$ cat config.mk
export PLATFORM = ihp-sg13g2
export DESIGN_NAME = sync_down_counter
export DESIGN_NICKNAME = d
export VERILOG_FILES = /design/src/rtl/sync_down_counter.sv
export SDC_FILE = /design/constraint.sdc
export NUM_CORES = 1
export LEC_CHECK = 0
export ABC_AREA = 0
export BUFFER_PORTS_ARGS = -buffer_cell sg13g2_buf_1
export CAP_MARGIN = 10
export CORE_AREA = 17 17 80 83
export CTS_CLUSTER_DIAMETER = 200
export DETAILED_ROUTE_END_ITERATION = 10
export DIE_AREA = 0 0 97 100
export PLACE_DENSITY_LB_ADDON = 0.05
export SETUP_SLACK_MARGIN = 0.5
export SYNTH_ARGS = -nofsm -noshare
export SYNTH_HDL_FRONTEND = slang
export SYNTH_SLANG_ARGS = --single-unit
$ cat constraint.sdc
create_clock -name CLK -period 0.8 [get_ports CLK]
set_input_delay 0.12 -clock CLK [delete_from_list [all_inputs] [get_ports CLK]]
set_output_delay 0.12 -clock CLK [all_outputs]
set_load 0.03 [all_outputs]
$ cat src/rtl/sync_down_counter.sv
// Presettable synchronous down counter built as a T-flip-flop chain, clocked on the falling edge.
// Optional auto-reload of the underflow value is enabled by defining DOWN_CNT_RELOAD_EN.
module sync_down_counter #(
  parameter int WIDTH = 4
) (
  input  logic             CLK,
  input  logic             RST,
  input  logic             EN,
  input  logic             LOAD,
  input  logic [WIDTH-1:0] D,
  output logic [WIDTH-1:0] Q,
  output logic             ZERO,
  output logic             TC
);

  localparam logic [WIDTH-1:0] ALL_ONES = {WIDTH{1'b1}};

  logic [WIDTH-1:0] toggle;
  logic             underflow;

  // A bit toggles when every lower bit is zero, so the toggle enables form a borrow chain.
  always_comb begin
    toggle    = '0;
    toggle[0] = EN;
    for (int i = 1; i < WIDTH; i++) begin
      toggle[i] = toggle[i-1] & ~Q[i-1];
    end
  end

  assign ZERO      = (Q == '0);
  assign underflow = EN & ~LOAD & ZERO;

`ifdef DOWN_CNT_RELOAD_EN
  logic [WIDTH-1:0] rld;

  always_ff @(negedge CLK or posedge RST) begin
    if (RST) begin
      Q   <= '0;
      TC  <= 1'b0;
      rld <= ALL_ONES;
    end else begin
      TC <= underflow;
      if (LOAD) begin
        Q   <= D;
        rld <= D;
      end else if (underflow) begin
        Q <= rld;
      end else begin
        Q <= Q ^ toggle;
      end
    end
  end
`else
  // Toggling every bit from zero lands on all-ones, which is exactly the plain modulo wrap.
  always_ff @(negedge CLK or posedge RST) begin
    if (RST) begin
      Q  <= '0;
      TC <= 1'b0;
    end else begin
      TC <= underflow;
      if (LOAD) begin
        Q <= D;
      end else begin
        Q <= Q ^ toggle;
      end
    end
  end
`endif

endmodule
==> results of run 1 <==
==> area by class of cell <==
| cell class | count | area, sq um | area share (%) |
|---|---|---|---|
| Sequential cell | 5 | 254 | 26.2 |
| Multi-Input combinational cell | 19 | 212 | 21.9 |
| Timing Repair Buffer | 28 | 410 | 42.2 |
| Clock buffer | 3 | 27.2 | 2.80 |
| Inverter | 1 | 34.5 | 3.55 |
| Clock inverter | 6 | 32.7 | 3.36 |
==> cell usage in the layout, fill, tap and decap left out, types with 2 or more instances in the layout <==
master	netlist	final
buf_1	0	16
buf_8	0	7
inv_1	2	6
dfrbpq_2	0	5
buf_2	1	4
nand2_1	3	3
o21ai_1	3	3
nor2b_1	2	2
buf_16	0	2
buf_4	0	2
==> registers in the layout, indices dropped and copies added, names as in the netlist <==
name,flops
TC,1
Q,4
==> synth_stat cells <==
cell type	number	area share (%)
nand2b_1	1	1.9
or2_1	1	1.9
nand2b_2	1	3.1
xor2_1	1	3.1
o21ai_1	3	5.8
inv_1	2	2.3
a21oi_1	1	1.9
nand3_1	1	1.9
buf_2	1	1.9
nor2b_1	2	3.9
nand3b_1	1	2.7
dfrbpq_1	5	52
nand2_1	3	4.6
nor3_1	1	1.9
nor4_2	1	4.6
or4_2	1	3.5
a21o_1	1	2.7
==> tightest hold or removal path: stages, from the launching register on <==
cell and delay, ns:
dfrbpq_2 0.20, buf_1 0.09, nor4_2 0.05
==> layer usage <==
metal	up-vias	track usage (%)	share of wire, %
Metal5	-	0	0
Metal4	0	0	1.3
Metal3	4	3.91	41
Metal1	166	-	-
Metal2	105	5.11	58
==> how the worst max path moves through the flow <==
stage,endpoint,slack [ns],depth (start not counted)
2_1_floorplan,ZERO,-0.29,2
3_3_place_gp,Q[2]$_DFF_NP0_,-0.29,4
3_5_place_dp,Q[2]$_DFF_NP0_,-0.30,4
4_1_cts,ZERO,-0.41,3
5_1_grt,ZERO,-0.45,3
6_report,ZERO,-0.40,3
==> cell families (layout without fill, tap and decap cells) <==
family / after synthesis / after routing / synth area share (%)
compound gates: 5 / 5 / 10.4
buf+inv: 3 / 38 / 4.25
flops: 5 / 5 / 52.1
simple gates: 13 / 13 / 30.1
xor+xnor: 1 / 1 / 3.09
==> metrics by stage <==
stage | hold slack, ns | setup slack [ns] | utilization [%] | total power [uW]
2_1_floorplan | 0.331 | -0.294 | - | 508
3_3_place_gp | 0.356 | -0.294 | 17.9 | 558
3_5_place_dp | 0.360 | -0.301 | 17.9 | 559
4_1_cts | 0.384 | -0.413 | 24.7 | 804
5_1_grt | 0.406 | -0.453 | 25.7 | 865
6_report | 0.378 | -0.398 | 25.7 | 813
==> power by group <==
part           internal (uW)  total, uW  switching [uW]
registers                374        385            11.2
clock network           96.9        196            99.3
logic                    140        232            91.9
total                    611        813             202
==> what timing repair did <==
item                                    CTS  global route
pin swaps                                 5             1
endpoints found under the setup margin   16            16
setup buffers                             2             3
gates resized for setup                  26             2
==> results.cfg, run 1 <==
[critical_path]
r2r_setup_slack_ns = -0.05
slowest_stage = dfrbpq_2
cp_num_buf_inv = 1
arrival_ns = 1.08
crit_path_max_fanout = 2
reg2reg_from = Q[0]$_DFF_NP0_
crit_chain = or2_1 > nor3_2 > buf_8
timing.rr.end = Q[2]$_DFF_NP0_
crit_type = flip-flop to output port
cp.required_ns = 0.68
reg2reg_depth = 4
crit_start = Q[2]$_DFF_NP0_
cpPeakStageDelay_ns = 0.18
startpoint_type = flip-flop
cp-end-kind = output port
cpLargestDelayFamily = simple AND/OR/NAND/NOR gates

[place]
io_buffers = 13
gp_congestion = 0.492
dp.cells = 49
dp_hpwl_um = 998
placed_cell_area_sq_um = 675

[detailed_routing]
vias = 275
drt_drc_violations_left = 0
metal2Wirelength_um = 773
viasPerCell = 4.44
route.metal4.wl_um = 18
firstDrtPassIters = 4
drtIter0Drc = 10
wl_per_cell_um = 21.7
dr_wl_metal3_um = 553
drt_wl_total_um = 1340
postRouteAntennaNets = 0

[timing]
worstMarginPinSlew_ns = 0.120
final-max-slew-violation-count = 0
hold_viol = 0
tns_ns = -1.87
fin_skew_ns = 0.0112
slew_headroom_pct = 95.2
setup_violations = 11
timing.final.ws_setup_ns = -0.398
rsz0062_at_grt = yes
fanout_violations = 0

[clock_network]
cts_made_buffers = 3
cts_root_buf = buf_2
cts_hold_buf = 0
numClockSinks = 5
cts.reportedPaths.clkPinSlew_ns = 0.03
clk_latency_ns = 0.18
cts_tree = built
clk_path_buf_depth = 2
htreeDepth = 1

[die]
die_area_sq_um = 9700
initial_core_util_pct = 12.5
core_sq_um = 3770
num_rows = 16
num_io_pins = 14
fp.dieW_um = 97
fp.dieH_um = 100
n_tap_cell = 0

[global_routing]
grt_use_total_pct = 2.22
antenna_found_initial = 0
grt_pass1_vias = 291
grt_pass1_wl_um = 1990
grt_max_degree = 8
grt-ovfl-total = 0

[outcome]
status = finished, violations left
violations = setup timing

[synthesis]
synth_seq_cells = 5
synth_cell_types = 17
yosysWarnings = 1
synth_cells = 27
synth_area_sq_um = 470
syn-num-nets = 35
avgSynthCellArea_sq_um = 17.4
synth-seq-area-share_pct = 52.1

[layout]
fin_area_sq_um = 971
layout-drive-gt1-share_pct = 40.3
final_nets = 71
final_cells = 62
area_growth_pct = 107
diodes = 0
nFillCells = 281

[power_and_ir_drop]
powerDensity_nw_per_um2 = 838
p_leak_uw = 0.182
ir_drop_mv = 2.25

[worst_hold_path]
hold_depth = 2
hp-start = Q[3]$_DFF_NP0_
hp-class = flip-flop to flip-flop
hold_end = TC$_DFF_NP0_

[flow_run]
cap_violations = 0
No activity file was read; power rests on OpenSTA's default activity.
==> inputs of run 2 (changes only) <==
--- a/config.mk
+++ b/config.mk
@@ -6,12 +6,12 @@
 export NUM_CORES = 1
 export LEC_CHECK = 0
 export ABC_AREA = 0
-export BUFFER_PORTS_ARGS = -buffer_cell sg13g2_buf_1
 export CAP_MARGIN = 10
 export CORE_AREA = 17 17 80 83
 export CTS_CLUSTER_DIAMETER = 200
 export DETAILED_ROUTE_END_ITERATION = 10
 export DIE_AREA = 0 0 97 100
+export DONT_BUFFER_PORTS = 1
 export PLACE_DENSITY_LB_ADDON = 0.05
 export SETUP_SLACK_MARGIN = 0.5
 export SYNTH_ARGS = -nofsm -noshare
==> results.cfg, run 2 (synthesis gave the netlist of run 1 again) <==
[detailed_routing]
drt_drc_violations_left = 0
vias = 223
drtIter0Drc = 8
viasPerCell = 4.96
postRouteAntennaNets = 0
wl_per_cell_um = 27.6
firstDrtPassIters = 2
drt_wl_total_um = 1240

[timing]
holdWs_ns = 0.360
final-max-slew-violation-count = 0
slew_headroom_pct = 95.4
rsz0062_at_grt = yes
setup_violations = 8
timing.final.ws_setup_ns = -0.397
worstMarginPinSlew_ns = 0.114
fanout_violations = 0
fin_skew_ns = 0.00832
hold_viol = 0
tns_ns = -1.46

[die]
num_io_pins = 14
fp.dieH_um = 100
n_tap_cell = 0
num_rows = 16
die_area_sq_um = 9700
initial_core_util_pct = 12.5
core_sq_um = 3770
fp.dieW_um = 97

[layout]
area_growth_pct = 59.1
largestRegisters = Q (4), TC (1)
fin_area_sq_um = 748
layout-drive-gt1-share_pct = 48.9
largest_reg_flops = 4
nFillCells = 279
final_nets = 54
diodes = 0
regMostFlops = Q
final_cells = 45
layout.cells.most_common_list = 6 x inv_1, 6 x buf_8, 5 x dfrbpq_2, 5 x buf_2

[outcome]
violations = setup timing
status = finished, violations left

[clock_network]
cts_made_buffers = 3
clk_path_buf_depth = 2
cts_tree = built
cts_root_buf = buf_2
numClockSinks = 5
cts.reportedPaths.clkPinSlew_ns = 0.03
clk_latency_ns = 0.18
htreeDepth = 1

[power_and_ir_drop]
p_leak_uw = 0.193
finalPower_uw = 766
ir_drop_mv = 8.29
powerDensity_nw_per_um2 = 1020

[worst_hold_path]
hp-class = flip-flop to flip-flop

[place]
placed_cell_area_sq_um = 577
gp_congestion = 0.491
dp_hpwl_um = 979
io_buffers = 0
dp.cells = 33

[critical_path]
crit_path_max_fanout = 2
cp-end-kind = output port
arrival_ns = 1.08
r2r_setup_slack_ns = -0.02
startpoint_type = flip-flop
crit_type = flip-flop to output port
cp.required_ns = 0.68

[global_routing]
grt_pass1_wl_um = 1820
grt_use_total_pct = 2.11
grt-ovfl-total = 0
antenna_found_initial = 0
grt_pass1_vias = 255
grt_max_degree = 11

[flow_run]
cap_violations = 0
run 2: cell types whose count changed in the layout (fill, tap and decap cells not counted):
| cell | change |
|---|---|
| buf_1 | -13 |
| buf_16 | -2 |
| buf_4 | -2 |
| a21oi_1 | -1 |
| a21oi_2 | +1 |
| buf_2 | +1 |
| buf_8 | -1 |
run 2: stage by stage:
stage / worst slack, ns / util (%)
floorplan: -0.294 / -
global placement: -0.238 / 15.3
detailed placement: -0.236 / 15.3
CTS: -0.411 / 18.9
global route: -0.464 / 19.8
finish: -0.397 / 19.8
run 2: final timing paths:
check	from	end	depth (start not counted)
worst min register to register	Q[3]$_DFF_NP0_	TC$_DFF_NP0_	2
worst max register to register	Q[0]$_DFF_NP0_	Q[2]$_DFF_NP0_	4
min in group asynchronous	RST	Q[0]$_DFF_NP0_	1
worst max-delay path	Q[1]$_DFF_NP0_	ZERO	3
worst min-delay path	Q[3]$_DFF_NP0_	TC$_DFF_NP0_	2
max in group asynchronous	RST	Q[3]$_DFF_NP0_	1
run 2: power by group:
| part | switching, uW | total (uW) | internal [uW] |
|---|---|---|---|
| registers | 12.7 | 387 | 374 |
| logic | 77.0 | 182 | 105 |
| clock network | 100 | 197 | 96.9 |
| total | 190 | 766 | 576 |
run 2: repair_timing:
item | in CTS | in global routing
gates resized for setup | 10 | 5
endpoints found under the setup margin | 16 | 16
hold buffers | 0 | 0
setup buffers | 3 | 1
pin swaps | 2 | 0
run 2: per-layer routing:
| metal | part of all wire, % | GRT usage, % | vias up | wire (um) |
|---|---|---|---|---|
| Metal1 | - | - | 135 | - |
| Metal2 | 56 | 4.53 | 86 | 694 |
| Metal4 | 0.32 | 0 | 0 | 4 |
| Metal5 | 0 | 0 | - | 0 |
| Metal3 | 44 | 3.95 | 2 | 542 |
run 2: cell type report:
class	count	area, sq um	area share [%]
clock inverter	6	32.7	4.37
inverter	1	34.5	4.61
clock buffer	3	27.2	3.64
multi-input combinational	19	218	29.1
sequential	5	254	34.0
timing repair buffer	11	181	24.3
run 2: worst max-delay path, cell delays in order (launching register included):
cell	delay, ns
dfrbpq_2	0.18
or2_1	0.12
nor3_2	0.09
buf_8	0.11
==> inputs of run 3 (changes only) <==
--- a/config.mk
+++ b/config.mk
@@ -14,6 +14,7 @@
 export DONT_BUFFER_PORTS = 1
 export PLACE_DENSITY_LB_ADDON = 0.05
 export SETUP_SLACK_MARGIN = 0.5
+export SKIP_CTS_REPAIR_TIMING = 1
 export SYNTH_ARGS = -nofsm -noshare
 export SYNTH_HDL_FRONTEND = slang
 export SYNTH_SLANG_ARGS = --single-unit
==> constraint.sdc (replaced) <==
create_clock -name CLK -period 1 [get_ports CLK]
set_input_delay 0.15 -clock CLK [delete_from_list [all_inputs] [get_ports CLK]]
set_output_delay 0.15 -clock CLK [all_outputs]
set_load 0.03 [all_outputs]
==> results.cfg, run 3 (synthesis gave the netlist of run 1 again) <==
[outcome]
status = finished, violations left
violations = setup timing

[power_and_ir_drop]
ir_drop_mv = 2.91
powerDensity_nw_per_um2 = 822
p_leak_uw = 0.193

[critical_path]
cp-end-kind = output port
crit_type = flip-flop to output port
reg2reg_depth = 4
cp.required_ns = 0.85
crit_path_max_fanout = 2
startpoint_type = flip-flop
r2r_setup_slack_ns = 0.17
arrival_ns = 1.18

[global_routing]
grt_use_total_pct = 2.05
grt_max_degree = 11
grt_pass1_wl_um = 1780
grt_pass1_vias = 248
grt-ovfl-total = 0
antenna_found_initial = 0

[timing]
fin_skew_ns = 0.00551
slew_headroom_pct = 95.7
rsz0062_at_grt = yes
fanout_violations = 0
worstMarginPinSlew_ns = 0.109
setup_violations = 6
timing.final.ws_setup_ns = -0.328
final-max-slew-violation-count = 0
hold_viol = 0
tns_ns = -0.919

[worst_hold_path]
hold_depth = 2
hp-class = flip-flop to flip-flop

[layout]
largest_reg_flops = 4
final_nets = 53
area_growth_pct = 53.7
diodes = 0
regMostFlops = Q
fin_util_pct = 19.1
largestRegisters = Q (4), TC (1)
layout.cells.most_common_list = 6 x inv_1, 5 x dfrbpq_2, 5 x buf_8
layout-drive-gt1-share_pct = 45.5
mostFrequentLayoutCell = inv_1
fin_area_sq_um = 722

[detailed_routing]
firstDrtPassIters = 3
drtIter0Drc = 12
metal2Wirelength_um = 638
vias = 223
drt_drc_violations_left = 0
route.metal4.wl_um = 0
wl_per_cell_um = 26.9
viasPerCell = 5.07
drt_wl_total_um = 1190
dr_wl_metal3_um = 546
postRouteAntennaNets = 0

[flow_run]
cap_violations = 0

[die]
die_area_sq_um = 9700
core_sq_um = 3770
fp.dieH_um = 100
num_rows = 16
fp.dieW_um = 97
num_io_pins = 14
n_tap_cell = 0
initial_core_util_pct = 12.5

[clock_network]
cts_root_buf = buf_2
clk_path_buf_depth = 2
cts_tree = built
cts.reportedPaths.clkPinSlew_ns = 0.02
numClockSinks = 5
clk_latency_ns = 0.18
cts_made_buffers = 3
htreeDepth = 1

[place]
io_buffers = 0
placed_cell_area_sq_um = 575
dp_hpwl_um = 955
gp_congestion = 0.492
[run 3: cell count changes in the layout (fill, tap and decap cells not counted), sizes merged]
cell  change
buf       -1
[run 3: path summary, 6_finish.rpt]
check                                 end      startpoint
hold / removal               TC$_DFF_NP0_  Q[3]$_DFF_NP0_
setup reg to reg           Q[2]$_DFF_NP0_  Q[0]$_DFF_NP0_
min in group asynchronous  Q[0]$_DFF_NP0_             RST
setup / recovery                     ZERO  Q[1]$_DFF_NP0_
hold reg to reg              TC$_DFF_NP0_  Q[3]$_DFF_NP0_
max in group asynchronous  Q[3]$_DFF_NP0_             RST
[run 3: area by class of cell]
cell class              instances  area (sq um)
fillers                       283          3050
clock inverters                 6          32.7
repair buffers                 10           156
flip-flops and latches          5           254
clock buffers                   3          27.2
multi-input cells              19           218
inverters                       1          34.5
[run 3: stage by stage]
stage               total power, uW  hold WS [ns]  worst slack [ns]  cells
detailed placement              431         0.422            -0.171     33
finish                          593         0.357            -0.328     44
CTS                             560         0.425            -0.365     41
global placement                431         0.421            -0.172     33
floorplan                       407         0.331            -0.224     27
global route                    634         0.370            -0.375     44
[run 3: power breakdown]
part,total (uW),internal [uW],switching (uW)
logic,135,73.7,61.2
registers,308,299,8.66
clock network,150,77.4,72.9
[run 3: critical path, cell delays in order, from the launching register on]
cell      delay [ns]
dfrbpq_2        0.18
or2_1           0.12
nor3_2          0.10
buf_8           0.11
[run 3: per-layer routing]
metal	vias up	track usage [%]	share of wire (%)
Metal3	0	3.84	46
Metal2	95	4.42	54
Metal5	-	0	0
Metal4	0	0	0
Metal1	128	-	-
